$ cat config.mk
export PLATFORM = asap7
export DESIGN_NAME = irq_ctrl
export DESIGN_NICKNAME = d
export VERILOG_FILES = /design/src/rtl/irq_ctrl.sv
export SDC_FILE = /design/constraint.sdc
export NUM_CORES = 1
export LEC_CHECK = 0
export ABC_AREA = 1
export ABC_CLOCK_PERIOD_IN_PS = 280
export BUFFER_PORTS_ARGS = -buffer_cell BUFx4_ASAP7_75t_R
export CORE_MARGIN = 1.2
export CORE_UTILIZATION = 45
export CORNER = TC
export DETAILED_ROUTE_END_ITERATION = 10
export GPL_TIMING_DRIVEN = 0
export MAX_ROUTING_LAYER = M5
export PLACE_DENSITY = 0.8
export SYNTH_ARGS = -nofsm -noshare
export SYNTH_HDL_FRONTEND = slang
export SYNTH_SLANG_ARGS = --single-unit
$ cat constraint.sdc
# times in ps, capacitances in fF
create_clock -name clk -period 280 [get_ports clk]
set_clock_uncertainty 20 [all_clocks]
set_input_delay 56 -clock clk [delete_from_list [all_inputs] [get_ports clk]]
set_output_delay 56 -clock clk [all_outputs]
set_load 0.5 [all_outputs]
$ cat src/rtl/irq_ctrl.sv
// Prioritized interrupt controller: synchronizes peripheral lines, tracks
// pending/mask/trigger state and drives a registered hwint to the control unit.
`timescale 1ns/1ps
module irq_ctrl #(
  parameter int unsigned NUM_IRQ = 8
) (
  input  logic               clk,
  input  logic               rst,
  input  logic [NUM_IRQ-1:0] irq,
  input  logic               cs,
  input  logic               rd,
  input  logic               wr,
  input  logic [1:0]         addr,
  input  logic [31:0]        wdata,
  output logic [31:0]        rdata,
  output logic               hwint,
  input  logic               int_ack
);

  typedef enum logic [1:0] {IDLE, REQ, SERVICE} state_t;

  logic [NUM_IRQ-1:0] s1_q, s2_q, s3_q;
  logic [NUM_IRQ-1:0] pend_q, pend_d;
  logic [NUM_IRQ-1:0] mask_q, trig_q;
  logic [4:0]         cur_id_q;
  state_t             state_q;
  logic               hwint_q;

  logic [NUM_IRQ-1:0] eligible, win_oh, w1c, ack_clr, rise;
  logic [4:0]         win_id;
  logic               wr_en, ack_take, eoi, in_service;

  assign wr_en      = cs & wr;
  assign eligible   = pend_q & mask_q;
  assign in_service = (state_q == SERVICE);
  assign ack_take   = (state_q == REQ) && int_ack && (|eligible);
  assign eoi        = wr_en && (addr == 2'd2) && (state_q == SERVICE);
  assign rise       = s2_q & ~s3_q;
  assign hwint      = hwint_q;

  // Lowest set bit of eligible is the winner; index found by scanning downward.
  always_comb begin
    win_id = '0;
    win_oh = eligible & (~eligible + NUM_IRQ'(1));
    for (int unsigned i = NUM_IRQ; i > 0; i--) begin
      if (eligible[i-1]) win_id = 5'(i - 1);
    end
  end

  always_comb begin
    w1c     = (wr_en && (addr == 2'd0)) ? wdata[NUM_IRQ-1:0] : '0;
    ack_clr = ack_take ? win_oh : '0;
    // Edge bits: set has priority over W1C/ack clear; level bits mirror s2.
    pend_d  = (((pend_q & ~w1c & ~ack_clr) | rise) & trig_q) | (s2_q & ~trig_q);
  end

  function automatic logic [31:0] pad(input logic [NUM_IRQ-1:0] v);
    pad = '0;
    pad[NUM_IRQ-1:0] = v;
  endfunction

  always_comb begin
    rdata = '0;
    if (cs && rd) begin
      case (addr)
        2'd0: rdata = pad(pend_q);
        2'd1: rdata = pad(mask_q);
        2'd2: rdata = {in_service, 26'b0, cur_id_q};
        2'd3: rdata = pad(trig_q);
        default: rdata = '0;
      endcase
    end
  end

  always_ff @(posedge clk or posedge rst) begin
    if (rst) begin
      s1_q   <= '0;
      s2_q   <= '0;
      s3_q   <= '0;
      pend_q <= '0;
      mask_q <= '0;
      trig_q <= '0;
    end else begin
      s1_q   <= irq;
      s2_q   <= s1_q;
      s3_q   <= s2_q;
      pend_q <= pend_d;
      if (wr_en && (addr == 2'd1)) mask_q <= wdata[NUM_IRQ-1:0];
      if (wr_en && (addr == 2'd3)) trig_q <= wdata[NUM_IRQ-1:0];
    end
  end

  always_ff @(posedge clk or posedge rst) begin
    if (rst) begin
      state_q  <= IDLE;
      hwint_q  <= 1'b0;
      cur_id_q <= '0;
    end else begin
      case (state_q)
        IDLE: begin
          if (|eligible) begin
            state_q <= REQ;
            hwint_q <= 1'b1;
          end
        end
        REQ: begin
          if (!(|eligible)) begin
            state_q <= IDLE;
            hwint_q <= 1'b0;
          end else if (int_ack) begin
            cur_id_q <= win_id;
            state_q  <= SERVICE;
            hwint_q  <= 1'b0;
          end
        end
        SERVICE: begin
          if (eoi) state_q <= IDLE;
        end
        default: begin
          state_q <= IDLE;
          hwint_q <= 1'b0;
        end
      endcase
    end
  end

endmodule

==> results of run 1 <==
-- flip-flops by register name, indices dropped and copies added, names as in the netlist --
| register | flops |
|---|---|
| s1_q | 8 |
| trig_q | 8 |
| mask_q | 8 |
| s2_q | 8 |
| hwint | 1 |
| s3_q | 8 |
| pend_q | 8 |
| state_q | 2 |
| cur_id_q | 3 |
-- worst max-delay path by stage --
stage	slack (ps)	end	from	cells past startpoint
floorplan	23	cur_id_q[2]$_DFFE_PP0P_	mask_q[0]$_DFFE_PP0P_	5
global placement	-7	rdata[7]	addr[1]	5
detailed placement	-6	rdata[1]	addr[1]	5
CTS	-4	rdata[31]	state_q[0]$_DFFE_PP0P_	4
global route	-14	rdata[31]	state_q[0]$_DFFE_PP0P_	4
finish	-3	rdata[31]	state_q[0]$_DFFE_PP0P_	4
-- power by group through the flow --
stage                     clock network, W  registers, W  logic, W
final                             0.000111      0.000276  0.000341
after global routing              0.000119      0.000279  0.000355
after CTS                         0.000112      0.000275  0.000312
after detailed placement                 0      0.000305  0.000235
after global placement                   0      0.000304  0.000230
after floorplan                          0      0.000298  0.000199
-- stage by stage --
step                hold slack, ps  instances  power, W  utilization (%)
finish                        7.72        524  0.000728             64.9
global route                  1.12        524  0.000752             64.9
CTS                           7.27        513  0.000699             63.6
detailed placement            27.2        449  0.000540             57.3
global placement              26.9        448  0.000534             57.0
floorplan                     25.6        347  0.000497                -
-- final cells by class --
type	count	area, µm²
buffer	27	2.32
tap	68	1.98
clock inverter	1	0.102
clock buffer	7	0.642
sequential	54	20.5
inverter	30	1.43
fill	444	30.4
tie	77	3.37
multi-input combinational	158	16.5
timing repair buffer	102	9.52
-- worst reg2reg max path: cells and delay by family (launching register included) --
kind            cells  stage delay, ps
flops               1              78
buf+inv             2              49
simple gates        5              97
compound gates      1              14
-- metal layers --
metal	global-route usage [%]	share of wire (%)	routed length [µm]	up-vias
M7	-	0	0	-
M6	-	0	0	0
M5	2.70	5.1	43	0
M4	1.78	8.6	72	48
M3	16.1	52	438	203
M2	16.0	34	286	1667
M1	-	-	-	1154
-- cell usage after synthesis --
| master | instances | area (µm²) |
|---|---|---|
| NAND2x2 | 2 | 0.292 |
| TIELOx1 | 1 | 0.0437 |
| NOR2x2 | 5 | 0.729 |
| AND4x1 | 2 | 0.204 |
| OR4x1 | 1 | 0.102 |
| NAND3x1 | 2 | 0.321 |
| BUFx3 | 1 | 0.0875 |
| AOI22x1 | 2 | 0.292 |
| BUFx12f | 1 | 0.262 |
| OAI21x1 | 21 | 2.45 |
| BUFx2 | 23 | 1.68 |
| AOI21x1 | 4 | 0.467 |
| OR3x1 | 12 | 1.05 |
| TIEHIx1 | 1 | 0.0437 |
| INVx1 | 27 | 1.18 |
| BUFx6f | 3 | 0.437 |
| AND2x2 | 11 | 0.962 |
| NAND2x1 | 15 | 1.31 |
| NOR2x1 | 35 | 3.06 |
| AND3x2 | 1 | 0.102 |
| INVx2 | 1 | 0.0583 |
| AND3x1 | 2 | 0.175 |
| OA22x2 | 3 | 0.437 |
| OAI22x1 | 12 | 1.75 |
| AO21x1 | 13 | 1.14 |
| DFFASRHQNx1 | 54 | 20.5 |
| OA21x2 | 15 | 1.53 |
| INVx3 | 2 | 0.146 |
-- logic make-up after synthesis --
kind of cell	share of synthesized area (%)
and+or+nand+nor	20.4
AOI/OAI and AO/OA	19.8
buffers and inverters	9.44
DFF	50.2
other	0.215
-- timing repair --
| action | in CTS | in global routing |
|---|---|---|
| pin swaps | 5 | 19 |
| gates resized for setup | 7 | 10 |
| setup endpoints to repair | 9 | 17 |
| setup buffers | 31 | 12 |
| hold endpoints to repair | 42 | 0 |
| hold buffers | 25 | 0 |
==> summary.md, run 1 <==
| Metric | Value |
|---|---|
| Number of vias per cell after detailed routing | 5.86 |
| Worst-case register-to-register setup slack | 5 ps |
| Worst-Skew Late Latency | 60 ps |
| Maximum number of pins on one net before global-route repair | 33 |
| Outcome | complete, but fails checks |
| Routed WL | 841 µm |
| Transition time of the tightest slew-check pin | 105 ps |
| Endpoints failing hold | 0 |
| Combinational power share | 46.8% |
| Cell internal power dissipation | 0.000458 W |
| Final count of pins violating max slew | 0 |
| Detailed router's first-iteration violation count | 66 |
| Global-route wire length before repair | 1370 µm |
| Detailed-route DRC error count | 0 |
| F_max | 3.53 GHz |
| Root buffer cell | BUFx2 |
| R2r endpoint | pend_q[6]$_DFF_PP0_ |
| Critical setup path kind | reg2out |
| Worst-case hold path end point | state_q[0]$_DFFE_PP0P_ |
| Die Area | 142 µm² |
| Violations in the final reports | negative setup slack |
| Clock sink count | 54 |
| Floorplan row count | 34 |
| Number of iterations in the first detailed-routing pass | 4 |
| Count of warnings emitted by yosys | 1 |
| Tmin final | 283 ps |
| Finish-stage setup viols | 1 |
| Placement Cell Area | 49.7 µm² |
| Number of register bits inferred by synthesis | 54 |
| Share of power burned in the clock network | 15.3% |
| Number of diodes | 0 |
| Worst reg-to-reg path cell count | 8 |
| Period Utilization, post-route | 101% |
| Clock Tree Buf Depth | 2 |
| Number of global-route vias before repair | 2921 |
| Startpoint type of the worst setup path | flop |
| Via count | 3072 |
| Critical Path Sink Type | primary output |
| Tightest Hold Check Type | in2reg |
| Slowest CP cell | DFFASRHQNx1 |
| Standby leakage power | 41.3 nW |
| TritonCTS clock tree | done |
| Part of the Yosys area used for sequential elements | 50.2% |
| WP data required | 204 ps |
| RSZ-0062 raised after global routing | true |
| Core Region | 86.8 µm² |
| Worst endpoint data arrival time | 207 ps |
| Power per cell area | 12900 nW/µm² |
| Startpoint of the most critical hold path | int_ack |
| Switching portion of total power | 37.1% |
| Largest incremental delay on the critical path | 69 ps |
| Number of buffers and inverters on the critical path | 2 |
| Worst path setup slack after routing | -3.21 ps |
| Critical Path Fanout Max | 2 |
| H-tree depth | 2 |
| Post-place setup slack | -5.52 ps |
| Family with the most delay on the worst path | flip-flops |
| Cell Chain, Critical Path | INVx1 > NOR2x1 > AND3x1 > BUFx4f |
| CTS Buf Count | 5 |
| Worst-case vdd ir drop | 0.00408 V |
| Share of power burned in registers | 37.9% |
| Cell area after layout | 56.3 µm² |
| Reported max-cap violation count | 0 |
| Number of nets in the layout | 503 |
| Most used cells in the layout excluding fill and tap cells | BUFx2 (54), DFFASRHQNx1 (54), TIEHIx1 (54) |
| Global placer's final weighted congestion | 0.637 |
| Launch instance of the worst register-to-register path | pend_q[0]$_DFF_PP0_ |
| Worst-case headroom to the max-slew limit | 67.1% |
| Number of input and output port buffers inserted | 33 |
| Starting density of the core | 47.0% |
| Antenna Violating Nets Remaining | 0 |
| Post-synthesis cell count | 272 |
| Fraction of final layout cells with drive strength greater than 1 | 39.7% |
| Total negative slack for setup checks | -3.21 ps |
| Synth unique cells | 28 |
| Layout-stage area growth over the synthesis result | 38.1% |
| Horizontal extent of the die | 11.9 µm |
| Detail Placement HPWL | 590 µm |
| Per-cell routed wire length | 1.60 µm |
| Remaining Overflow, GRT | 0 |
| Post-Synthesis Mean Instance Area | 0.150 µm² |
| Sw Pwr | 0.000270 W |
| Top Ports | 81 |
| Vertical die dimension | 11.9 µm |
| Synthesized area | 40.8 µm² |
| Overall track demand over capacity in global routing | 9.83% |
| Clock transition at path regs | 49 ps |
| Worst Hold Path Cells | 3 |
Note: power is estimated with default switching activity, not from simulation.
==> run 2: changes to the inputs <==
- CORE_MARGIN: 1.2 -> 1
==> run 2 against run 1 <==
The flow still finishes with violations (negative setup slack). Sequential cell count unchanged. Global-route usage up 0.25 points. Count of clock-buffer cells in the layout down 2. Sequential power about the same. Power down 3.2%. Worst hold slack worse by 3.7 ps. Routed wire length down 3.4%. Sequential share of layout area up 0.54 points. Critical path type unchanged. Highest routed layer unchanged.
==> summary.md, run 2 (synthesis gave the netlist of run 1 again) <==
| Metric | Value |
|---|---|
| CTS Buf Count | 5 (unchanged) |
| Global-route wire length before repair | 1350 µm (was 1370 µm) |
| Tightest Hold Check Type | in2reg (unchanged) |
| Combinational power share | 46.2% (was 46.8%) |
| Worst-case vdd ir drop | 0.00381 V (was 0.00408 V) |
| Share of power burned in the clock network | 14.9% (was 15.3%) |
| Detailed-route DRC error count | 0 (unchanged) |
| Slowest CP cell | DFFASRHQNx1 (unchanged) |
| Layout-stage area growth over the synthesis result | 36.1% (was 38.1%) |
| Number of placed cells counting well taps | 449 (unchanged) |
| Detailed router's first-iteration violation count | 43 (was 66) |
| WP data required | 204 ps (about the same) |
| Core Region | 86.8 µm² (unchanged) |
| Vertical die dimension | 11.5 µm (was 11.9 µm) |
| Total length of routed M3 wires | 415 µm (was 438 µm) |
| Switching portion of total power | 38.8% (was 37.1%) |
| Standby leakage power | 40.2 nW (was 41.3 nW) |
| Clock Tree Buf Depth | 2 (unchanged) |
| Floorplan row count | 34 (unchanged) |
| Sw Pwr | 0.000273 W (was 0.000270 W) |
| Via count | 2932 (was 3072) |
| Length of routed wiring on M2 | 306 µm (was 286 µm) |
| Final count of pins violating max slew | 0 (unchanged) |
| Starting density of the core | 47.0% (unchanged) |
| Per-cell routed wire length | 1.58 µm (was 1.60 µm) |
| Overall track demand over capacity in global routing | 10.1% (was 9.83%) |
| Violations in the final reports | negative setup slack (unchanged) |
| Routed WL | 812 µm (was 841 µm) |
| Most used cells in the layout excluding fill and tap cells | DFFASRHQNx1 (54), TIEHIx1 (54), BUFx2 (53) (was BUFx2 (54), DFFASRHQNx1 (54), TIEHIx1 (54)) |
| Critical setup path kind | reg2out (unchanged) |
| Global placer's final weighted congestion | 0.629 (was 0.637) |
| Worst-case headroom to the max-slew limit | 61.2% (was 67.1%) |
| RSZ-0062 raised after global routing | true (unchanged) |
| Final Hold Slack | 4.05 ps (was 7.72 ps) |
| Cell internal power dissipation | 0.000432 W (was 0.000458 W) |
| Worst-Skew Late Latency | 62 ps (was 60 ps) |
| Number of nets in the layout | 494 (was 503) |
| Number of global-route vias before repair | 2861 (was 2921) |
| Count of placed standard cells in the final layout, fillers left out | 515 (was 524) |
| Top Ports | 81 (unchanged) |
| Largest incremental delay on the critical path | 69 ps (about the same) |
| Cell Chain, Critical Path | INVx1 > NOR2x1 > AND3x1 > BUFx4f (unchanged) |
| Finish-stage setup viols | 3 (was 1) |
| Worst endpoint data arrival time | 209 ps (was 207 ps) |
| Detail Placement HPWL | 558 µm (was 590 µm) |
| Endpoints failing hold | 0 (unchanged) |
| Critical Path Fanout Max | 2 (unchanged) |
| Period Utilization, post-route | 102% (was 101%) |
| Fillers | 456 (was 444) |
| Number of iterations in the first detailed-routing pass | 3 (was 4) |
| Number of vias per cell after detailed routing | 5.69 (was 5.86) |
| TritonCTS clock tree | done (unchanged) |
| Number of input and output port buffers inserted | 33 (unchanged) |
| Root buffer cell | BUFx2 (unchanged) |
| Worst path setup slack after routing | -4.63 ps (was -3.21 ps) |
| DR WL M4 | 60 µm (was 72 µm) |
| Number of buffers and inverters on the critical path | 2 (unchanged) |
| Power per cell area | 12700 nW/µm² (was 12900 nW/µm²) |
| Maximum number of pins on one net before global-route repair | 29 (was 33) |
| Tmin final | 285 ps (was 283 ps) |
| Share of the core filled with cells | 64.0% (was 64.9%) |
| Family with the most delay on the worst path | flip-flops (unchanged) |
| Critical Path Sink Type | primary output (unchanged) |
| Worst-case register-to-register setup slack | 7 ps (was 5 ps) |
| Die Area | 133 µm² (was 142 µm²) |
| Horizontal extent of the die | 11.5 µm (was 11.9 µm) |
| Clock transition at path regs | 55 ps (was 49 ps) |
| H-tree depth | 2 (unchanged) |
| F_max | 3.51 GHz (was 3.53 GHz) |
| Remaining Overflow, GRT | 0 (unchanged) |
| Fraction of final layout cells with drive strength greater than 1 | 38.5% (was 39.7%) |
| Number of diodes | 0 (unchanged) |
| Transition time of the tightest slew-check pin | 124 ps (was 105 ps) |
| Outcome | complete, but fails checks (unchanged) |
| Antenna Violating Nets Remaining | 0 (unchanged) |
| Clock sink count | 54 (unchanged) |
| Startpoint type of the worst setup path | flop (unchanged) |
| Share of power burned in registers | 38.9% (was 37.9%) |
| Reported max-cap violation count | 0 (unchanged) |
==> run 2: changes by cell type in the layout (fill, tap and decap cells not counted) <==
cell    delta
INVx4      +1
BUFx4f     -1
BUFx2      -1
INVx6      +1
BUFx10     -1
BUFx3      -9
BUFx6f     +1
==> run 2: power by group through the flow <==
stage | clock (W) | sequential (W) | combinational [W]
2_1_floorplan | 0 | 0.000298 | 0.000199
3_3_place_gp | 0 | 0.000304 | 0.000230
3_5_place_dp | 0 | 0.000304 | 0.000235
4_1_cts | 0.000107 | 0.000274 | 0.000316
5_1_grt | 0.000112 | 0.000277 | 0.000340
6_report | 0.000105 | 0.000274 | 0.000326
==> run 2: per-stage QoR <==
| step | instance area (µm²) | TNS (ps) | power, W | setup WS (ps) |
|---|---|---|---|---|
| global placement | 49.4 | -34.0 | 0.000535 | -6.03 |
| finish | 55.5 | -10.7 | 0.000705 | -4.63 |
| CTS | 55.1 | -10.9 | 0.000697 | -5.33 |
| detailed placement | 49.7 | -37.2 | 0.000540 | -5.47 |
| global route | 55.5 | -44.1 | 0.000729 | -12.8 |
| floorplan | 44.1 | 0 | 0.000497 | 23.4 |
==> run 2: worst paths after layout <==
path	from	to	depth (start not counted)
hold / removal	irq[3]	s1_q[3]$_DFF_PP0_	3
hold reg to reg	s1_q[5]$_DFF_PP0_	s2_q[5]$_DFF_PP0_	1
setup reg to reg	pend_q[0]$_DFF_PP0_	pend_q[7]$_DFF_PP0_	7
min in group asynchronous	rst	s1_q[5]$_DFF_PP0_	3
setup / recovery	state_q[0]$_DFFE_PP0P_	rdata[31]	4
max in group asynchronous	rst	cur_id_q[1]$_DFFE_PP0P_	4
==> run 2: what timing repair did <==
item                                    CTS  global route
setup buffers                            31             3
hold buffers                             24             1
pin swaps                                 9            14
endpoints found under the hold margin    24             2
resized for setup                        10             8
endpoints found under the setup margin   11            13
==> run 2: worst reg2reg max path, delay by kind of cell (launching register included) <==
family	cells	stage delay (ps)
flops	1	80
simple gates	3	59
compound gates	2	38
buf+inv	2	58
==> run 2: layer usage <==
layer  vias up  global-route usage [%]  share of wire, %
M4          38                    2.03               7.4
M6           0                       -                 0
M7           -                       -                 0
M2        1592                    17.6                38
M3         166                    16.2                51
M1        1136                       -                 -
M5           0                    1.79               3.6
==> run 2: final cells by class <==
class                   instances  area [µm²]  share of cell area [%]
repair buffers                 93        8.76                    15.8
clock inverters                 3       0.306                   0.552
clock buffers                   5       0.365                   0.657
flip-flops and latches         54        20.5                    36.9
inverters                      30        1.43                    2.57
plain buffers                  27        2.32                    4.18
well taps                      68        1.98                    3.57
multi-input cells             158        16.5                    29.7
tie cells                      77        3.37                    6.07
